<file path="src/rtl/vc_sched_pkg.sv">
// vc_sched_pkg: shared definitions for the VC read scheduler.
//   - default channel count and grant index width
//   - FSM state encodings (exposed on state_out, so the values are fixed)
//   - idx_w(): index width helper that never returns zero
package vc_sched_pkg;

    localparam int unsigned NumVcDef = 4;

    function automatic int unsigned idx_w(input int unsigned n);
        return (n > 1) ? $clog2(n) : 1;
    endfunction

    localparam int unsigned GRANT_W = idx_w(NumVcDef);

    localparam logic [2:0] StReset  = 3'd0;
    localparam logic [2:0] StInit   = 3'd1;
    localparam logic [2:0] StIdle   = 3'd2;
    localparam logic [2:0] StActive = 3'd3;
    localparam logic [2:0] StError  = 3'd4;

endpackage

</file>
<file path="src/rtl/vc_read_scheduler_if.sv">
// vc_read_scheduler_if: bundle between the FIFO bank / output mux side (master)
// and the scheduler (slave).
//   master drives : init, high/low_limit_in, fifo_empty/full/error, dest_pause
//   slave drives  : fifo_read, grant_id, high/low_limit, state_out, idle/active/error_out
interface vc_read_scheduler_if #(
    parameter int unsigned NUM_VC    = vc_sched_pkg::NumVcDef,
    parameter int unsigned ADDR_BITS = 3,
    parameter int unsigned GRANT_W   = vc_sched_pkg::idx_w(NUM_VC)
) ();

    logic                 init;
    logic [ADDR_BITS-1:0] high_limit_in;
    logic [ADDR_BITS-1:0] low_limit_in;
    logic [NUM_VC-1:0]    fifo_empty;
    logic [NUM_VC-1:0]    fifo_full;
    logic [NUM_VC-1:0]    fifo_error;
    logic [NUM_VC-1:0]    dest_pause;

    logic [NUM_VC-1:0]    fifo_read;
    logic [GRANT_W-1:0]   grant_id;
    logic [ADDR_BITS-1:0] high_limit;
    logic [ADDR_BITS-1:0] low_limit;
    logic [2:0]           state_out;
    logic                 idle_out;
    logic                 active_out;
    logic                 error_out;

    modport master (
        output init, high_limit_in, low_limit_in, fifo_empty, fifo_full, fifo_error, dest_pause,
        input  fifo_read, grant_id, high_limit, low_limit, state_out, idle_out, active_out,
               error_out
    );

    modport slave (
        input  init, high_limit_in, low_limit_in, fifo_empty, fifo_full, fifo_error, dest_pause,
        output fifo_read, grant_id, high_limit, low_limit, state_out, idle_out, active_out,
               error_out
    );

endinterface

</file>
<file path="src/rtl/rr_arbiter.sv">
// rr_arbiter: purely combinational round-robin picker.
//   eligible_i    : channels that may be read this cycle
//   prio_i        : eligible channels that preempt round-robin (lowest index wins)
//   ptr_i         : last granted index; search starts at ptr_i+1 and wraps
//   grant_o       : one-hot grant, zero when nothing is eligible
//   grant_id_o    : index of the grant (0 when none)
//   grant_valid_o : a grant was made
module rr_arbiter #(
    parameter int unsigned NUM_VC  = vc_sched_pkg::NumVcDef,
    parameter int unsigned GRANT_W = vc_sched_pkg::GRANT_W
) (
    input  logic [NUM_VC-1:0]  eligible_i,
    input  logic [NUM_VC-1:0]  prio_i,
    input  logic [GRANT_W-1:0] ptr_i,
    output logic [NUM_VC-1:0]  grant_o,
    output logic [GRANT_W-1:0] grant_id_o,
    output logic               grant_valid_o
);

    logic               found;
    logic [GRANT_W-1:0] cand;

    always_comb begin
        found      = 1'b0;
        cand       = '0;
        grant_id_o = '0;
        // First eligible index after the pointer, wrapping modulo NUM_VC.
        for (int unsigned off = 1; off <= NUM_VC; off++) begin
            cand = GRANT_W'((32'(ptr_i) + off) % NUM_VC);
            if (!found && eligible_i[cand]) begin
                found      = 1'b1;
                grant_id_o = cand;
            end
        end
        // Descending scan so the lowest priority index is the one left standing.
        for (int i = NUM_VC - 1; i >= 0; i--) begin
            cand = GRANT_W'(i);
            if (prio_i[cand]) begin
                found      = 1'b1;
                grant_id_o = cand;
            end
        end
        grant_o             = '0;
        grant_o[grant_id_o] = found;
        grant_valid_o       = found;
    end

endmodule

</file>
<file path="src/rtl/vc_read_scheduler.sv">
// vc_read_scheduler: sequences reads from NUM_VC FIFOs onto one downstream path.
//   clk   : rising-edge clock
//   reset : asynchronous active-low reset
//   bus   : vc_read_scheduler_if.slave (FIFO flags, thresholds, read enables, status)
// FSM RESET -> INIT (thresholds loaded every cycle) -> IDLE <-> ACTIVE; any FIFO error
// in IDLE/ACTIVE traps into a sticky ERROR that only reset clears.
// Optional build macro FULL_PRIORITY_EN: an eligible full FIFO preempts round-robin.
module vc_read_scheduler
    import vc_sched_pkg::*;
#(
    parameter int unsigned NUM_VC    = NumVcDef,
    parameter int unsigned ADDR_BITS = 3,
    parameter int unsigned HIGH      = 6,
    parameter int unsigned LOW       = 2
) (
    input logic                clk,
    input logic                reset,
    vc_read_scheduler_if.slave bus
);

    localparam int unsigned    GW     = idx_w(NUM_VC);
    localparam logic [GW-1:0]  PtrRst = GW'(NUM_VC - 1);

    logic [2:0]           state_q, state_d;
    logic [GW-1:0]        rr_ptr_q, rr_ptr_d;
    logic [ADDR_BITS-1:0] high_q, high_d;
    logic [ADDR_BITS-1:0] low_q, low_d;

    logic [NUM_VC-1:0]    eligible;
    logic [NUM_VC-1:0]    prio;
    logic [NUM_VC-1:0]    arb_grant;
    logic [GW-1:0]        arb_id;
    logic                 arb_valid;
    logic [NUM_VC-1:0]    fifo_read;
    logic [GW-1:0]        grant_id;

    assign eligible = ~bus.fifo_empty & ~bus.dest_pause;

`ifdef FULL_PRIORITY_EN
    assign prio = eligible & bus.fifo_full;
`else
    assign prio = '0;
    logic unused_full;
    assign unused_full = ^bus.fifo_full;
`endif

    rr_arbiter #(
        .NUM_VC  (NUM_VC),
        .GRANT_W (GW)
    ) u_rr_arbiter (
        .eligible_i    (eligible),
        .prio_i        (prio),
        .ptr_i         (rr_ptr_q),
        .grant_o       (arb_grant),
        .grant_id_o    (arb_id),
        .grant_valid_o (arb_valid)
    );

    always_comb begin
        state_d   = state_q;
        rr_ptr_d  = rr_ptr_q;
        high_d    = high_q;
        low_d     = low_q;
        fifo_read = '0;
        grant_id  = '0;
        case (state_q)
            StReset: state_d = StInit;
            StInit: begin
                high_d = bus.high_limit_in;
                low_d  = bus.low_limit_in;
                if (!bus.init) state_d = StIdle;
            end
            StIdle: begin
                if (|bus.fifo_error)   state_d = StError;
                else if (bus.init)     state_d = StInit;
                else if (|eligible)    state_d = StActive;
            end
            StActive: begin
                // Reads are issued from current-cycle eligibility: zero added latency.
                fifo_read = arb_grant;
                grant_id  = arb_id;
                if (arb_valid) rr_ptr_d = arb_id;
                if (|bus.fifo_error)                      state_d = StError;
                else if (bus.init)                        state_d = StInit;
                else if (!arb_valid && &bus.fifo_empty)   state_d = StIdle;
            end
            StError: state_d = StError;
            default: state_d = StReset;
        endcase
    end

    always_ff @(posedge clk or negedge reset) begin
        if (!reset) begin
            state_q  <= StReset;
            rr_ptr_q <= PtrRst;
            high_q   <= ADDR_BITS'(HIGH);
            low_q    <= ADDR_BITS'(LOW);
        end else begin
            state_q  <= state_d;
            rr_ptr_q <= rr_ptr_d;
            high_q   <= high_d;
            low_q    <= low_d;
        end
    end

    assign bus.fifo_read  = fifo_read;
    assign bus.grant_id   = grant_id;
    assign bus.high_limit = high_q;
    assign bus.low_limit  = low_q;
    assign bus.state_out  = state_q;
    assign bus.idle_out   = (state_q == StIdle);
    assign bus.active_out = (state_q == StActive);
    assign bus.error_out  = (state_q == StError);

endmodule
</file>
<file path="src/flat_wrapper.sv">
// flat-port wrapper written by rule: the top's interface ports become plain ports
module vc_read_scheduler_flat import vc_sched_pkg::*;
#(
    parameter int unsigned NUM_VC    = NumVcDef,
    parameter int unsigned ADDR_BITS = 3,
    parameter int unsigned HIGH      = 6,
    parameter int unsigned LOW       = 2
)
  (clk, reset, bus_init, bus_high_limit_in, bus_low_limit_in, bus_fifo_empty, bus_fifo_full, bus_fifo_error, bus_dest_pause, bus_fifo_read, bus_grant_id, bus_high_limit, bus_low_limit, bus_state_out, bus_idle_out, bus_active_out, bus_error_out);
  vc_read_scheduler_if #(.NUM_VC(NUM_VC), .ADDR_BITS(ADDR_BITS)) bus_i ();
  input logic clk;
  input logic reset;
  input wire logic [$bits(bus_i.init)-1:0] bus_init;
  input wire logic [$bits(bus_i.high_limit_in)-1:0] bus_high_limit_in;
  input wire logic [$bits(bus_i.low_limit_in)-1:0] bus_low_limit_in;
  input wire logic [$bits(bus_i.fifo_empty)-1:0] bus_fifo_empty;
  input wire logic [$bits(bus_i.fifo_full)-1:0] bus_fifo_full;
  input wire logic [$bits(bus_i.fifo_error)-1:0] bus_fifo_error;
  input wire logic [$bits(bus_i.dest_pause)-1:0] bus_dest_pause;
  output wire logic [$bits(bus_i.fifo_read)-1:0] bus_fifo_read;
  output wire logic [$bits(bus_i.grant_id)-1:0] bus_grant_id;
  output wire logic [$bits(bus_i.high_limit)-1:0] bus_high_limit;
  output wire logic [$bits(bus_i.low_limit)-1:0] bus_low_limit;
  output wire logic [$bits(bus_i.state_out)-1:0] bus_state_out;
  output wire logic [$bits(bus_i.idle_out)-1:0] bus_idle_out;
  output wire logic [$bits(bus_i.active_out)-1:0] bus_active_out;
  output wire logic [$bits(bus_i.error_out)-1:0] bus_error_out;
  assign bus_i.init = bus_init;
  assign bus_i.high_limit_in = bus_high_limit_in;
  assign bus_i.low_limit_in = bus_low_limit_in;
  assign bus_i.fifo_empty = bus_fifo_empty;
  assign bus_i.fifo_full = bus_fifo_full;
  assign bus_i.fifo_error = bus_fifo_error;
  assign bus_i.dest_pause = bus_dest_pause;
  assign bus_fifo_read = bus_i.fifo_read;
  assign bus_grant_id = bus_i.grant_id;
  assign bus_high_limit = bus_i.high_limit;
  assign bus_low_limit = bus_i.low_limit;
  assign bus_state_out = bus_i.state_out;
  assign bus_idle_out = bus_i.idle_out;
  assign bus_active_out = bus_i.active_out;
  assign bus_error_out = bus_i.error_out;
  vc_read_scheduler #(.NUM_VC(NUM_VC), .ADDR_BITS(ADDR_BITS), .HIGH(HIGH), .LOW(LOW)) u_core (.clk(clk), .reset(reset), .bus(bus_i));
endmodule
</file>
<file path="config.mk">
export PLATFORM = ihp-sg13g2
export DESIGN_NAME = vc_read_scheduler_flat
export DESIGN_NICKNAME = d
export VERILOG_FILES = /design/src/rtl/vc_sched_pkg.sv /design/src/rtl/vc_read_scheduler_if.sv /design/src/rtl/rr_arbiter.sv /design/src/rtl/vc_read_scheduler.sv /design/src/flat_wrapper.sv
export SDC_FILE = /design/constraint.sdc
export NUM_CORES = 1
export LEC_CHECK = 0
export ABC_AREA = 1
export BUFFER_PORTS_ARGS = -buffer_cell sg13g2_buf_2
export CORE_AREA = 35 35 98 101
export DETAILED_ROUTE_END_ITERATION = 10
export DIE_AREA = 0 0 133 136
export GPL_TIMING_DRIVEN = 0
export PLACE_DENSITY = 0.82
export SYNTH_ARGS = -nofsm -noshare
export SYNTH_HDL_FRONTEND = slang
export SYNTH_SLANG_ARGS = --single-unit
export TNS_END_PERCENT = 10
</file>
<file path="constraint.sdc">
create_clock -name clk -period 1.05 [get_ports clk]
set_input_delay 0.21 -clock clk [delete_from_list [all_inputs] [get_ports clk]]
set_output_delay 0.21 -clock clk [all_outputs]
set_load 0.005 [all_outputs]
</file>
== Yosys cells after proc, flatten, opt, wreduce, memory -nomap -nowiden ==
Index checks and enable logic that the tools add are counted.

* Bits in registers: 11
* Input port bits: 25
* Output and inout port bits: 18
* Logic and storage cells: 68

* Add/subtract/negate cells: 4
* Order comparisons: 6
* Equal/unequal tests: 7
* Muxes and demuxes: 28
* Bitwise operators: 4
* Reductions and logical operators: 15

{| class="wikitable"
|+ Operators by type and width
! operator !! count
|-
| 3-bit 2-to-1 mux || 7
|-
| 2-bit by 3-bit < comparator with 1-bit output, second input constant || 5
|-
| 3-bit case mux with 5 select lines || 1
|-
| 2-bit 2-to-1 mux || 5
|-
| 1-bit 2-to-1 mux || 9
|-
| 4-bit AND || 2
|-
| 1-bit binary-select mux with 2-bit select || 4
|-
| 4-bit by 2-bit != test with 1-bit output, second input constant || 2
|-
| 4-bit inverter || 2
|-
| 4-bit OR reduction || 2
|-
| 3-bit by 2-bit == test with 1-bit output, second input constant || 2
|-
| 1-bit logical AND || 5
|-
| 2-bit by 1-bit adder with 2-bit output, second input constant || 2
|-
| 2-bit adder, second input constant || 2
|-
| 1-bit logical NOT || 4
|-
| 4-bit 2-to-1 mux || 1
|-
| 4-bit AND reduction || 1
|-
| 3-bit by 1-bit == test with 1-bit output, second input constant || 1
|-
| 3-bit == test, second input constant || 1
|-
| 3-bit logical NOT || 1
|-
| 3-bit AND reduction || 1
|-
| 1-bit demux with 2-bit select || 1
|-
| 2-bit by 1-bit greater-or-equal comparator with 1-bit output, second input constant || 1
|-
| 2-bit != test, second input constant || 1
|-
| 2-bit AND reduction || 1
|}

== Depth between registers and ports, before layout ==
* Word-level depth: 20
* Mapped depth: 12
* Depth with buffers taken out: 11

== By module ==
A second synthesis with hierarchy kept.

* Cell total of the unflattened synthesis: 149
* Area, all modules: 1796.3 um^2

{| class="wikitable"
|+ By module, submodules not included
! module !! instances !! cells each !! area an instance (um^2) !! seq. area each (um^2)
|-
| vc_read_scheduler || 1 || 81 || 1126.7 || 538.9
|-
| rr_arbiter || 1 || 68 || 669.5 || 0.0
|}

== Least setup slack after synthesis ==
No wires, ideal clock.

* Path type: register to output
* From: reg u_core.rr_ptr_q[0]
* To: out bus_fifo_read[0]
* Arrival: 844 ps
* Required time: 840 ps
* Setup slack: -4 ps
* Cell stages (with the launch flop): 12
* Path buffers: 1
* Cells stage by stage: dfrbpq_1 buf_16 inv_8 nand2_1 nand2_1 nor2_2 nor2_1 nand2_1 nand3_1 nand2_2 inv_2 nor2_2

* Word-level cells in the longest chain between the ends: 19
* Elaborated cells on any way between the ends: 33
* Those cells by class: add/sub: 4; order compare: 2; mux: 19; bitwise: 1; reduce/logical: 7

{| class="wikitable"
|+ Ends and longest elaborated chain
! item !! line !! text
|-
| start, declared || vc_read_scheduler.sv:25 || <nowiki>logic [GW-1:0] rr_ptr_q, rr_ptr_d;</nowiki>
|-
| start signal, assigned || vc_read_scheduler.sv:95 || <nowiki>rr_ptr_q <= PtrRst;</nowiki>
|-
| start signal, assigned || vc_read_scheduler.sv:100 || <nowiki>rr_ptr_q <= rr_ptr_d;</nowiki>
|-
| 2-bit by 1-bit adder with 2-bit output || rr_arbiter.sv:29 || <nowiki>cand = GRANT_W'((32'(ptr_i) + off) % NUM_VC);</nowiki>
|-
| 1-bit binary-select mux with 2-bit select || rr_arbiter.sv:30 || <nowiki>if (!found && eligible_i[cand]) begin</nowiki>
|-
| 1-bit 2-to-1 mux (implied by the code) || rr_arbiter.sv:30 ||
|-
| 1-bit 2-to-1 mux || rr_arbiter.sv:30 ||
|-
| 1-bit logical NOT || rr_arbiter.sv:30 ||
|-
| 1-bit logical AND || rr_arbiter.sv:30 ||
|-
| 1-bit 2-to-1 mux || rr_arbiter.sv:30 ||
|-
| 1-bit logical NOT || rr_arbiter.sv:30 ||
|-
| [... 3 more ...] || - ||
|-
| 1-bit logical AND || rr_arbiter.sv:30 ||
|-
| 2-bit 2-to-1 mux || rr_arbiter.sv:30 ||
|-
| 2-bit by 3-bit < comparator with 1-bit output (implied by the code) or 2-bit by 1-bit greater-or-equal comparator with 1-bit output (tied branches) || rr_arbiter.sv:44 || <nowiki>grant_o[grant_id_o] = found;</nowiki>
|-
| 1-bit logical AND (implied by the code) || rr_arbiter.sv:44 ||
|-
| 1-bit 2-to-1 mux (implied by the code) || rr_arbiter.sv:44 ||
|-
| 1-bit demux with 2-bit select || rr_arbiter.sv:44 ||
|-
| 4-bit AND (no line) (*) || - ||
|-
| 4-bit 2-to-1 mux (*) || vc_read_scheduler.sv:66 || <nowiki>case (state_q)</nowiki>
|-
| end, declared || flat_wrapper.sv:20 || <nowiki>output wire logic [$bits(bus_i.fifo_read)-1:0] bus_fifo_read;</nowiki>
|}

Every way passes the cells marked *; elsewhere a longest branch is shown, timed or not. The select of a mux whose other input is x is not followed.

== Worst setup path in the final report ==
* From: reg u_core.rr_ptr_q[0]
* To: out bus_fifo_read[2]

The elaborated chain is that of the path after synthesis.

==> run_results.csv <==
group,metric,value,unit
floorplan,start_util,0.4065,
worst_setup_path,path_class,"reg2out",
power_and_ir_drop,switching_share,0.3601,
sta,relSlewSlack,0.9101,
power_and_ir_drop,p_int,1.447,mW
clock_tree,cts_buffers,3,
worst_setup_path,arrival,1220,ps
clock_tree,insertion_delay,170,ps
worst_setup_path,crit_fanout,8,
status,violations,"setup timing",
clock_tree,cts.clk_slew.worst_paths,60,ps
place,numPortBuffers,38,
route,wl_metal3,1824,um
power_and_ir_drop,p_sw,0.8142,mW
place,place_area,1914,um2
worst_setup_path,reg2reg_slack,-80,ps
global_routing,grt_usage,0.03066,
hold_path,hold_path_depth,2,
power_and_ir_drop,leakage,123.9,nW
synth,synthSimpleGateAreaFrac,0.4507,
power_and_ir_drop,power.share.clock,0.067,
clock_tree,clock_path_buffers,2,
synth,ys_warn_count,1,
route,antenna_left,0,
sta,drv_fanout,0,
sta,min_period,1425,ps
power_and_ir_drop,seqPwrFrac,0.417,
power_and_ir_drop,p_total,2.261,mW
place,gp_congestion,0.5598,
global_routing,grt_max_degree,9,
power_and_ir_drop,power_density,1121,nW/um2
worst_setup_path,worstSetupStartpointType,"flop",
floorplan,dieWidth,133,um
worst_setup_path,r2r-end,"u_core.rr_ptr_q[0]$_DFFE_PN1P_",
clock_tree,cts.sinks,11,
floorplan,nWellTaps,0,
sta,setup_viol,7,
clock_tree,clockRootBuffer,"buf_2",
worst_setup_path,cp-end-kind,"output pin",
synth,synth_compound_area_frac,0.04460,
synth,synth_cell_types,22,
sta,clock.fmax,0.7016,GHz
floorplan,io_pins,43,
power_and_ir_drop,ir_worst_vdd,3.914,mV
layout,mostFrequentLayoutCells,"41 x buf_2, 21 x nand2_1, 18 x nor2_1, 13 x inv_1",
synth,synthesis.instances,124,
hold_path,worst_hold_path_type,"in2reg",
layout,drive_above_1_share,0.4186,
floorplan,die_area,18090,um2
sta,worst_slew_pin_slew,225.5,ps
place,placed_cells,165,
global_routing,antenna_found_initial,0,
route,route.metal4.wl,54,um
clock_tree,cts_htree_levels,1,
synth,synth.mux.area_fraction,0.03521,
global_routing,first_global_vias,866,
synth,syn_avg_cell_area,12.47,um2
route,vias_per_cell,5.052,
layout,area_growth,30.52,%
sta,fin_skew,2.897,ps
route,wl_metal2,2327,um
clock_tree,cts_tree,"built",
sta,period_share,1.358,
layout,instances_no_fill,172,
layout,final_area,2018,um2
layout,num_antenna_cells,0,
synth,seq_area_frac_synth,0.3486,
synth,ys_seq_elements,11,
global_routing,grt-ovfl-total,0,
synth,synth_comb_area_leader,"simple AND/OR/NAND/NOR gates",
place,pre_cts_ws,-427.7,ps
sta,hold_violations,0,
synth,syn_nets,149,
route,wl_per_cell,24.45,um
route,drc,0,
global_routing,grt_pass1_wl,6004,um
place,dpl.hpwl,3620,um
route,vias,869,
synth,synth_xor_area_frac,0.01878,
layout,layout_commonest_cell,"buf_2",
sta,rsz0062_at_grt,"yes",
floorplan,fp-row-count,16,
route,first_pass_iters,4,
synth,netlist_area,1546,um2
hold_path,min_to,"u_core.bus.low_limit[1]$_DFFE_PN1P_",
sta,final_max_slew_viol_count,0,
hold_path,min_from,"bus_low_limit_in[1]",
worst_setup_path,r2r_cells,9,
worst_setup_path,crit_required,840,ps
floorplan,die_h,136,um
route,drtIter0Drc,47,
run,drv_cap,0,
status,status,"finished with violations",
clock_tree,holdBufCountCts,0,
worst_setup_path,r2r-start,"u_core.rr_ptr_q[0]$_DFFE_PN1P_",
layout,final_nets,198,
sta,fin_ws,-375.4,ps
floorplan,design.core.area,3803,um2
power_and_ir_drop,power_frac_comb,0.516,
route,routed_wl,4206,um
## critical path, cell delays in order, from the launching register on
cell and delay (ps):
dfrbpq_2 230, buf_16 90, xnor2_1 110, nand3_1 150
nand2_2 70, nand3_1 130, nand2_2 90, inv_2 50
nor2_2 50, buf_2 80
## final cells by class
class / count / area, um2
fill: 229 / 1785
multi-input combinational: 95 / 889.1
sequential: 11 / 542.5
timing repair buffer: 45 / 440.9
inverter: 16 / 105.2
clock buffer: 3 / 27.22
buffer: 1 / 7.258
clock inverter: 1 / 5.443
## metrics by stage
stage	setup TNS [ps]	hold WS, ps	utilization
after global routing	-3102	176.2	0.5305
after floorplan	0	281.4	-
after global placement	-1073	291.5	0.4976
final	-2194	172.4	0.5305
after detailed placement	-3040	300.0	0.5033
after CTS	-2070	171.9	0.5219
## power by group through the flow
stage                     clock [mW]  sequential (mW)  combinational, mW
after floorplan                    0            0.927              0.721
after global placement             0            0.937               1.03
after detailed placement           0            0.946               1.09
after CTS                      0.152            0.943               1.14
after global routing           0.159            0.957               1.30
final                          0.151            0.943               1.17
## cell families after synthesis
family / Yosys count
and+or+nand+nor: 83
buffers and inverters: 18
DFF: 11
AOI/OAI and AO/OA: 7
muxes: 3
xor gates and xnor gates: 2
## synth_stat cells, drive strengths merged
library cell / n / area [um2]
nand2: 33 / 261.3
nor2: 27 / 221.4
inv: 16 / 105.2
nand3: 12 / 108.9
dfrbpq: 11 / 538.9
a21oi: 4 / 36.29
mux2: 3 / 54.43
nand4: 3 / 32.66
nor3: 3 / 27.22
buf: 2 / 52.62
nand2b: 2 / 18.14
nor2b: 2 / 18.14
o21ai: 2 / 18.14
a221oi: 1 / 14.52
and2: 1 / 9.072
xnor2: 1 / 14.52
xor2: 1 / 14.52
## state kept, by name, summed over array words and instances (netlist names)
name and count:
u_core.bus.high_limit 3, u_core.bus.low_limit 3, u_core.bus.state_out 3, u_core.rr_ptr_q 2
## how the worst max path moves through the flow
stage                             to  cells past startpoint                            from
finish              bus_fifo_read[2]                      9  u_core.rr_ptr_q[0]$_DFFE_PN1P_
global route        bus_fifo_read[1]                      9  u_core.rr_ptr_q[0]$_DFFE_PN1P_
CTS                 bus_fifo_read[1]                      9  u_core.rr_ptr_q[0]$_DFFE_PN1P_
detailed placement  bus_fifo_read[0]                     10  u_core.rr_ptr_q[0]$_DFFE_PN1P_
global placement    bus_fifo_read[0]                     10               bus_fifo_empty[3]
floorplan           bus_fifo_read[2]                     10  u_core.rr_ptr_q[0]$_DFFE_PN1P_
## metal layers
metal | track usage | part of all wire | up-vias
Metal5 | 0 | 0 | -
Metal4 | 0 | 0.013 | 0
Metal3 | 0.04808 | 0.43 | 11
Metal2 | 0.07809 | 0.55 | 361
Metal1 | - | - | 497
## timing repair
| item | in CTS | in global routing |
|---|---|---|
| gates cloned | 0 | 0 |
| setup endpoints to repair | 9 | 16 |
| gates resized for setup | 9 | 8 |
| pin swaps | 8 | 9 |
| endpoints found under the hold margin | 0 | 0 |
| setup buffers | 4 | 0 |
No activity file was read; power rests on OpenSTA's default activity.
